==> src/rtl/id_ex_stage.sv <==
// Decode stage and ID/EX pipeline register: WB bypass, load-use stall/bubble, flush.
// Optional macro STALL_COUNT_EN adds a saturating stall_count output.
module id_ex_stage #(
  parameter int DATA_W = 16,
  parameter int AW     = 3
) (
  input  logic              clk,
  input  logic              rst,
`ifdef STALL_COUNT_EN
  output logic [15:0]       stall_count,
`endif
  input  logic              if_id_valid,
  input  logic [DATA_W-1:0] if_id_instr,
  input  logic [DATA_W-1:0] if_id_pc,
  output logic [AW-1:0]     rf_read_reg1,
  output logic [AW-1:0]     rf_read_reg2,
  input  logic [DATA_W-1:0] rf_rd1,
  input  logic [DATA_W-1:0] rf_rd2,
  input  logic              wb_reg_write,
  input  logic [AW-1:0]     wb_write_reg,
  input  logic [DATA_W-1:0] wb_write_data,
  input  logic              flush,
  output logic              stall,
  output logic              id_ex_valid,
  output logic [DATA_W-1:0] id_ex_pc,
  output logic [DATA_W-1:0] id_ex_rs_data,
  output logic [DATA_W-1:0] id_ex_rt_data,
  output logic [DATA_W-1:0] id_ex_imm,
  output logic [AW-1:0]     id_ex_rs,
  output logic [AW-1:0]     id_ex_rt,
  output logic [AW-1:0]     id_ex_dest,
  output logic [3:0]        id_ex_op,
  output logic [2:0]        id_ex_funct,
  output logic              id_ex_reg_write,
  output logic              id_ex_mem_read,
  output logic              id_ex_mem_write,
  output logic              id_ex_alu_src,
  output logic              id_ex_branch
);

  localparam logic [3:0] OP_R    = 4'h0;
  localparam logic [3:0] OP_ADDI = 4'h1;
  localparam logic [3:0] OP_LW   = 4'h2;
  localparam logic [3:0] OP_SW   = 4'h3;
  localparam logic [3:0] OP_BEQ  = 4'h4;

  logic [3:0]        op_s;
  logic [AW-1:0]     rs_s, rt_s, rd_s, dest_s;
  logic [2:0]        funct_s;
  logic [DATA_W-1:0] imm_s, rs_data_s, rt_data_s;
  logic              reg_write_raw_s, reg_write_s, mem_read_s, mem_write_s;
  logic              alu_src_s, branch_s, rt_used_s, hazard_s;

  assign op_s         = if_id_instr[15:12];
  assign rs_s         = if_id_instr[11:9];
  assign rt_s         = if_id_instr[8:6];
  assign rd_s         = if_id_instr[5:3];
  assign funct_s      = if_id_instr[2:0];
  assign imm_s        = {{(DATA_W-6){if_id_instr[5]}}, if_id_instr[5:0]};
  assign rf_read_reg1 = rs_s;
  assign rf_read_reg2 = rt_s;

  // Opcode decode into destination and control
  always_comb begin
    dest_s          = {AW{1'b0}};
    reg_write_raw_s = 1'b0;
    mem_read_s      = 1'b0;
    mem_write_s     = 1'b0;
    alu_src_s       = 1'b0;
    branch_s        = 1'b0;
    rt_used_s       = 1'b0;
    case (op_s)
      OP_R:    begin dest_s = rd_s; reg_write_raw_s = 1'b1; rt_used_s = 1'b1; end
      OP_ADDI: begin dest_s = rt_s; reg_write_raw_s = 1'b1; alu_src_s = 1'b1; end
      OP_LW:   begin dest_s = rt_s; reg_write_raw_s = 1'b1; alu_src_s = 1'b1; mem_read_s = 1'b1; end
      OP_SW:   begin mem_write_s = 1'b1; alu_src_s = 1'b1; rt_used_s = 1'b1; end
      OP_BEQ:  begin branch_s = 1'b1; rt_used_s = 1'b1; end
      default: begin dest_s = {AW{1'b0}}; end
    endcase
  end

  assign reg_write_s = reg_write_raw_s & (dest_s != {AW{1'b0}});

  // Operand A: r0 reads as zero, otherwise WB bypass wins over the register file
  always_comb begin
    if (rs_s == {AW{1'b0}}) rs_data_s = {DATA_W{1'b0}};
    else if (wb_reg_write && (wb_write_reg == rs_s)) rs_data_s = wb_write_data;
    else rs_data_s = rf_rd1;
  end

  // Operand B: same rule against rt
  always_comb begin
    if (rt_s == {AW{1'b0}}) rt_data_s = {DATA_W{1'b0}};
    else if (wb_reg_write && (wb_write_reg == rt_s)) rt_data_s = wb_write_data;
    else rt_data_s = rf_rd2;
  end

  assign hazard_s = if_id_valid && id_ex_valid && id_ex_mem_read &&
                    (id_ex_dest != {AW{1'b0}}) &&
                    ((id_ex_dest == rs_s) || (rt_used_s && (id_ex_dest == rt_s)));
  assign stall    = hazard_s & ~flush;

  // ID/EX register; flush or stall inserts a bubble while holding data fields
  always_ff @(posedge clk or posedge rst) begin
    if (rst) begin
      id_ex_valid     <= 1'b0;
      id_ex_pc        <= {DATA_W{1'b0}};
      id_ex_rs_data   <= {DATA_W{1'b0}};
      id_ex_rt_data   <= {DATA_W{1'b0}};
      id_ex_imm       <= {DATA_W{1'b0}};
      id_ex_rs        <= {AW{1'b0}};
      id_ex_rt        <= {AW{1'b0}};
      id_ex_dest      <= {AW{1'b0}};
      id_ex_op        <= 4'h0;
      id_ex_funct     <= 3'h0;
      id_ex_reg_write <= 1'b0;
      id_ex_mem_read  <= 1'b0;
      id_ex_mem_write <= 1'b0;
      id_ex_alu_src   <= 1'b0;
      id_ex_branch    <= 1'b0;
    end else if (flush || hazard_s) begin
      id_ex_valid     <= 1'b0;
      id_ex_reg_write <= 1'b0;
      id_ex_mem_read  <= 1'b0;
      id_ex_mem_write <= 1'b0;
      id_ex_alu_src   <= 1'b0;
      id_ex_branch    <= 1'b0;
    end else begin
      id_ex_valid     <= if_id_valid;
      id_ex_pc        <= if_id_pc;
      id_ex_rs_data   <= rs_data_s;
      id_ex_rt_data   <= rt_data_s;
      id_ex_imm       <= imm_s;
      id_ex_rs        <= rs_s;
      id_ex_rt        <= rt_s;
      id_ex_dest      <= dest_s;
      id_ex_op        <= op_s;
      id_ex_funct     <= funct_s;
      id_ex_reg_write <= reg_write_s & if_id_valid;
      id_ex_mem_read  <= mem_read_s  & if_id_valid;
      id_ex_mem_write <= mem_write_s & if_id_valid;
      id_ex_alu_src   <= alu_src_s   & if_id_valid;
      id_ex_branch    <= branch_s    & if_id_valid;
    end
  end

`ifdef STALL_COUNT_EN
  // Saturating count of bubbles caused by load-use hazards
  always_ff @(posedge clk or posedge rst) begin
    if (rst) begin
      stall_count <= 16'h0000;
    end else if (stall && (stall_count != 16'hFFFF)) begin
      stall_count <= stall_count + 16'h0001;
    end
  end
`endif

endmodule

==> config.mk <==
export PLATFORM = ihp-sg13g2
export DESIGN_NAME = id_ex_stage
export DESIGN_NICKNAME = d
export VERILOG_FILES = /design/src/rtl/id_ex_stage.sv
export SDC_FILE = /design/constraint.sdc
export NUM_CORES = 1
export LEC_CHECK = 0
export BUFFER_PORTS_ARGS = -buffer_cell sg13g2_buf_1
export CAP_MARGIN = 20
export CORE_MARGIN = 24
export CORE_UTILIZATION = 53
export CTS_CLUSTER_DIAMETER = 40
export DETAILED_ROUTE_END_ITERATION = 8
export PLACE_DENSITY = 0.85
export SLEW_MARGIN = 20
export SYNTH_ARGS = -nofsm -noshare
export SYNTH_HDL_FRONTEND = slang
export SYNTH_SLANG_ARGS = --single-unit
==> constraint.sdc <==
create_clock -name clk -period 5.6 [get_ports clk]
set_input_delay 1.12 -clock clk [delete_from_list [all_inputs] [get_ports clk]]
set_output_delay 1.12 -clock clk [all_outputs]
set_load 0.1 [all_outputs]
==> results.md, run 1 <==
| Quantity | Value |
|:---|:---|
| Outcome | finished, violations left |
| Violated checks | max-fanout violations |
| Post-route clock period utilization | 58.41% |
| Buffers & Inverters on Critical Path | 2 |
| Vias in the first global route | 3,244 |
| Most frequent standard cell in the layout excluding fill and tap cells | buf_1 |
| Max FO, Critical Path | 7 |
| Setup Crit Path Kind | primary input to primary output |
| Final Slew Violations | 0 |
| Total leakage power | 282.7 nW |
| Clock buffers created by TritonCTS | 17 |
| Transition at the pin with the smallest max-transition slack | 0.4550 ns |
| Number of endpoints with negative hold slack in the final report | 0 |
| Number of buffers on the longest clock path | 2 |
| CTS clk-pin slew, worst paths | 0.03 ns |
| Unique cell type count in the Yosys netlist | 26 |
| Starting density of the core | 56.13% |
| Number of design rule violations left after detail routing | 0 |
| Critical-path cell with the highest stage delay | buf_1 |
| Post-CTS repair timing setup buffer count | 0 |
| Highest-count cells in the layout ignoring fill and taps | buf_1 (217), dfrbpq_1 (73), mux2_1 (69), inv_1 (45) |
| Number of levels in the clock H-tree | 4 |
| Max IR drop VDD | 2565 µV |
| Number of nets in the final layout | 613 |
| Number of cells traversed by the worst hold path | 2 |
| Final core utilization | 68.61% |
| R2r setup slk | 3.44 ns |
| Mean number of vias per cell | 5.625 |
| Avg WL per Cell | 29.99 µm |
| I/O pin total | 181 |
| TritonCTS clock tree | built |
| Fraction of layout instances using a drive strength above 1 | 3.396% |
| Number of warnings reported in the yosys synthesis log | 1 |
| Worst Path Arrival | 2.15 ns |
| Placed Instance Area | 7691 µm² |
| Setup TNS | 0 ns |
| Drt first-iter violations | 155 |
| Final weighted congestion in routability-driven placement | 0.5818 |
| Area of the mapped netlist | 6644 µm² |
| Maximum clock frequency | 305.7 MHz |
| Resized cells post-CTS | 0 |
| CP max stage delay | 0.37 ns |
| Number of buffers inserted by port buffering | 180 |
| Maximum number of pins on one net before global-route repair | 17 |
| Startpoint class of the critical path | primary input |
| Cell class contributing the biggest share of worst-path delay | buffers and inverters |
| Sequential area share after synthesis | 53.82% |
| Relative area change from synthesis to final layout | 22.23% |
| First-pass detailed-route iteration total | 4 |
| Site Rows | 28 |
| Pwr Density | 181.5 nW/µm² |
| Global-route congestion overflow total | 0 |
| Critical path required time | 4.48 ns |
| Y dimension of the die | 160.0 µm |
| Horizontal extent of the die | 160.0 µm |
| Clock Tree Root | buf_4 |
| Max capacitance violation total | 0 |
| Global-route wire length before repair | 23.85 mm |
| Setup repair after global routing missed its margin | false |
| Filler cell count | 572 |
| Antenna violations before repair | 0 |
| Number of instances in the synthesized netlist | 330 |
| HPWL reported at the end of detailed placement | 13.62 mm |
| Stages on worst setup path | 6 |
| CP Capture Type | primary output |
| Clock Latency Late Sink | 0.33 ns |
| Type of the most critical hold path | flip-flop to flip-flop |
| Max-Slew Margin vs Limit | 81.86% |
| Aggregate routed wire length | 15.90 mm |
| Post-Layout Cell Count | 530 |
| Dpl cells | 506 |
| Die area | 25,590 µm² |
| Post-route antenna net violation count | 0 |
| Tap cells | 0 |
| Final Setup Violations | 0 |
| Mapped Nets | 418 |
| Number of antenna repair diodes | 0 |
| Core outline area | 11,840 µm² |
| Pwr Total | 1.474 mW |
| Cell count of the worst reg-to-reg path | 10 |
| Cts-stage hold buffer count | 0 |
| Number of max-fanout violations in the final report | 1 |
| GRT Util Overall | 8.439% |
| Fin area | 8121 µm² |
| Flops & latches, synth | 73 |
| Number of clock sinks | 73 |
| Top cell by count, worst path | buf_1 |
| Post-Synthesis Mean Instance Area | 20.13 µm² |
| Via count | 2,981 |
| Minimum period implied by the final worst setup slack | 3.271 ns |
| Series of cell instances along the critical path | buf_1, xor2_1, nor4_1, a22oi_1, nor2_1, buf_1 |
| Clock Skew | 0.003465 ns |
layout make-up:
| type | instances | area (µm²) | area share (%) |
|---|---|---|---|
| Clock inverter | 7 | 38.10 | 0.4692 |
| Timing Repair Buffer | 217 | 1575 | 19.39 |
| Clock buffer | 17 | 391.9 | 4.826 |
| Sequential cell | 73 | 3576 | 44.03 |
| Multi-Input combinational cell | 178 | 2333 | 28.73 |
| Inverter | 38 | 206.8 | 2.547 |
per-stage QoR:
step	setup slack, ns	hold slack [ns]
final	2.329	0.2942
after global routing	2.244	0.3131
after detailed placement	2.352	0.2881
after CTS	2.352	0.2981
after global placement	2.359	0.2854
after floorplan	2.322	0.5579
cells in the mapped netlist:
| library cell | n | share of area [%] |
|---|---|---|
| inv_1 | 38 | 3.1 |
| a21oi_1 | 1 | 0.14 |
| or3_1 | 2 | 0.38 |
| nor4_1 | 4 | 0.66 |
| nor3_1 | 2 | 0.27 |
| o21ai_1 | 33 | 4.5 |
| xnor2_1 | 6 | 1.3 |
| a221oi_1 | 2 | 0.44 |
| dfrbpq_1 | 73 | 54 |
| nand4_1 | 2 | 0.33 |
| a22oi_1 | 4 | 0.65 |
| nand3b_1 | 1 | 0.19 |
| or2_1 | 2 | 0.27 |
| nor2_1 | 7 | 0.76 |
| nand2_2 | 1 | 0.16 |
| buf_16 | 4 | 2.7 |
| nand2b_1 | 1 | 0.14 |
| xor2_1 | 6 | 1.3 |
| nand3_1 | 33 | 4.5 |
| mux2_1 | 69 | 19 |
| buf_4 | 8 | 1.7 |
| buf_1 | 26 | 2.8 |
| nor2b_1 | 1 | 0.14 |
| buf_2 | 2 | 0.27 |
| buf_8 | 1 | 0.36 |
| nand2_1 | 1 | 0.11 |
tightest hold or removal path, cell delays in order (launching register included):
cell	delay (ns)
dfrbpq_1	0.18
inv_1	0.03
o21ai_1	0.05
path summary, 6_finish.rpt:
path,end,start
max,stall,if_id_instr[8]
min,id_ex_rs_data[10],id_ex_rs_data[10]
max reg2reg,id_ex_rt_data[5],id_ex_dest[2]
min reg2reg,id_ex_rs_data[10],id_ex_rs_data[10]
max in group asynchronous,id_ex_rs_data[9],rst
min in group asynchronous,id_ex_mem_write,rst
metal layers:
metal	vias to the layer above	track usage (%)	part of all wire [%]	routed length (µm)
Metal1	1552	-	-	-
Metal2	1381	20.87	53	8408
Metal3	48	13.66	46	7266
Metal4	0	0	1.4	221
Metal5	-	0	0	0
registers in the layout, summed over array words and instances, names as in the netlist, 3 cells and up:
| register | count |
|---|---|
| id_ex_dest | 3 |
| id_ex_imm | 6 |
| id_ex_op | 4 |
| id_ex_pc | 16 |
| id_ex_rs | 3 |
| id_ex_rs_data | 16 |
| id_ex_rt | 3 |
| id_ex_rt_data | 16 |
power by group:
part | total (mW) | internal [mW] | switching (mW)
logic | 0.348 | 0.0690 | 0.278
registers | 0.771 | 0.754 | 0.0166
clock network | 0.356 | 0.219 | 0.137
total | 1.47 | 1.04 | 0.432
logic make-up after synthesis:
group	Yosys count	synth area share [%]
flip-flops	73	53.82
multiplexers	69	18.84
buffers and inverters	79	11.06
AO/OA/AOI/OAI	40	5.732
XOR/XNOR	12	2.622
AND/OR/NAND/NOR	57	7.919
Note: power is estimated with default switching activity, not from simulation.
==> inputs of run 2 (changes only) <==
--- a/config.mk
+++ b/config.mk
@@ -8,10 +8,10 @@
 export BUFFER_PORTS_ARGS = -buffer_cell sg13g2_buf_1
 export CAP_MARGIN = 20
 export CORE_MARGIN = 24
-export CORE_UTILIZATION = 53
+export CORE_UTILIZATION = 49
 export CTS_CLUSTER_DIAMETER = 40
 export DETAILED_ROUTE_END_ITERATION = 8
-export PLACE_DENSITY = 0.85
+export PLACE_DENSITY = 0.79
 export SLEW_MARGIN = 20
 export SYNTH_ARGS = -nofsm -noshare
 export SYNTH_HDL_FRONTEND = slang
==> constraint.sdc (replaced) <==
create_clock -name clk -period 3.34 [get_ports clk]
set_input_delay 0.668 -clock clk [delete_from_list [all_inputs] [get_ports clk]]
set_output_delay 0.668 -clock clk [all_outputs]
set_load 0.1 [all_outputs]
==> run 2 against run 1 <==
The run still ends with max-fanout violations unresolved. Largest power group unchanged. Sequential share of layout area about the same. Clock skew barely moved. Non-clock buffer count shrank 1. Highest routed layer unchanged. Critical endpoint unchanged. Critical path type unchanged. Critical path depth stayed put. Die area rose by 5.7%. Combinational power is 68% higher. Clock-buffer cell count unchanged. Global-route usage is 0.089 points lower.
==> results.md, run 2 (synthesized netlist as in run 1, its figures left out) <==
| Quantity | Value |
|:---|:---|
| Site Rows | 30 |
| First-pass detailed-route iteration total | 4 |
| Tap cells | 0 |
| Antenna violations before repair | 0 |
| Horizontal extent of the die | 164.4 µm |
| Setup repair after global routing missed its margin | false |
| Most frequent standard cell in the layout excluding fill and tap cells | buf_1 |
| Die area | 27,040 µm² |
| Core outline area | 13,170 µm² |
| Starting density of the core | 50.44% |
| Transition at the pin with the smallest max-transition slack | 0.6618 ns |
| Number of max-fanout violations in the final report | 1 |
| I/O pin total | 181 |
| Startpoint class of the critical path | primary input |
| Final core utilization | 61.60% |
| Relative area change from synthesis to final layout | 22.12% |
| Final weighted congestion in routability-driven placement | 0.5647 |
| Critical-path cell with the highest stage delay | buf_1 |
| Post-CTS repair timing setup buffer count | 0 |
| Clock Tree Root | buf_4 |
| Avg WL per Cell | 31.22 µm |
| Violated checks | max-fanout violations |
| Maximum clock frequency | 417.3 MHz |
| Number of design rule violations left after detail routing | 0 |
| Worst setup timing slack at the placement stage | 0.9281 ns |
| Number of buffers inserted by port buffering | 180 |
| Number of nets in the final layout | 612 |
| Y dimension of the die | 164.4 µm |
| Post-route antenna net violation count | 0 |
| Mean number of vias per cell | 5.595 |
| CP max stage delay | 0.36 ns |
| Maximum number of pins on one net before global-route repair | 17 |
| Clock Skew | 0.003908 ns |
| Post-route clock period utilization | 71.75% |
| Via count | 2,960 |
| Aggregate routed wire length | 16.51 mm |
| CTS clk-pin slew, worst paths | 0.03 ns |
| Number of buffers on the longest clock path | 2 |
| Final Slew Violations | 0 |
| Minimum period implied by the final worst setup slack | 2.397 ns |
| Max FO, Critical Path | 8 |
| Max capacitance violation total | 0 |
| Highest-count cells in the layout ignoring fill and taps | buf_1 (216), dfrbpq_1 (73), mux2_1 (69), inv_1 (45) |
| Vias in the first global route | 3,161 |
| Total leakage power | 363.7 nW |
| Clock Latency Late Sink | 0.33 ns |
| Number of clock sinks | 73 |
| TritonCTS clock tree | built |
| Final worst slack | 0.9434 ns |
| Setup Crit Path Kind | primary input to primary output |
| Critical path required time | 2.67 ns |
| Worst Path Arrival | 1.73 ns |
| Outcome | finished, violations left |
| Cts-stage hold buffer count | 0 |
| Max IR drop VDD | 4170 µV |
| Max-Slew Margin vs Limit | 73.60% |
| Resized cells post-CTS | 0 |
| Final Setup Violations | 0 |
| CP Capture Type | primary output |
| Global-route congestion overflow total | 0 |
| Pwr Density | 305.4 nW/µm² |
| Series of cell instances along the critical path | buf_1, or2_1, a221oi_1, a22oi_1, nor2_1, buf_1 |
| Post-Route Hold Slack | 0.2963 ns |
| Setup TNS | 0 ns |
| Top cell by count, worst path | buf_1 |
| Fraction of layout instances using a drive strength above 1 | 3.403% |
| Drt first-iter violations | 252 |
| Global-route wire length before repair | 24.26 mm |
| Number of endpoints with negative hold slack in the final report | 0 |
| HPWL reported at the end of detailed placement | 14.10 mm |
| GRT Util Overall | 8.350% |
| Clock buffers created by TritonCTS | 17 |
| Type of the most critical hold path | flip-flop to flip-flop |
| Number of levels in the clock H-tree | 4 |
| Number of antenna repair diodes | 0 |
| Largest registers | id_ex_pc (16), id_ex_rs_data (16), id_ex_rt_data (16) |
-- run 2: cell count changes in the layout (fill, tap and decap cells not counted), sizes merged --
cell / previous run / this run
buf: 234 / 233
-- run 2: path summary, 6_finish.rpt --
kind / slack (ns) / startpoint / cells past startpoint / endpoint
max in group asynchronous: 1.97 / rst / 5 / id_ex_rs_data[5]
worst max register to register: 1.49 / id_ex_dest[1] / 7 / id_ex_dest[2]
min in group asynchronous: 0.62 / rst / 2 / id_ex_pc[14]
worst min-delay path: 0.30 / id_ex_rs_data[1] / 2 / id_ex_rs_data[1]
worst min register to register: 0.30 / id_ex_rs_data[1] / 2 / id_ex_rs_data[1]
worst max-delay path: 0.94 / if_id_instr[13] / 6 / stall
-- run 2: layout make-up --
| type | count | area [µm²] |
|---|---|---|
| repair buffers | 216 | 1568 |
| inverters | 38 | 206.8 |
| clock inverters | 7 | 38.10 |
| flip-flops and latches | 73 | 3576 |
| clock buffers | 17 | 391.9 |
| multi-input cells | 178 | 2333 |
| fillers | 681 | 5059 |
-- run 2: through the flow --
step	instance area (µm²)	power, mW	cells
global route	8114	2.565	529
CTS	8114	2.492	529
finish	8114	2.478	529
floorplan	6644	1.786	330
detailed placement	7684	1.889	505
global placement	7684	1.879	505
-- run 2: metal layers --
metal	global-route usage [%]	up-vias	routed length (µm)
Metal2	21.66	1358	9144
Metal3	12.72	46	7166
Metal4	0.05080	0	203
Metal5	0	-	0
Metal1	-	1556	-
-- run 2: critical path, delay by kind of cell --
| kind | cells | cell delay (ns) |
|---|---|---|
| buffers and inverters | 2 | 0.50 |
| and+or+nand+nor | 2 | 0.23 |
| AOI/OAI and AO/OA | 2 | 0.32 |
-- run 2: power breakdown --
group,switching (mW),internal [mW]
Clock,0.235,0.367
Combinational,0.470,0.116
Sequential,0.0262,1.26
Total,0.731,1.75
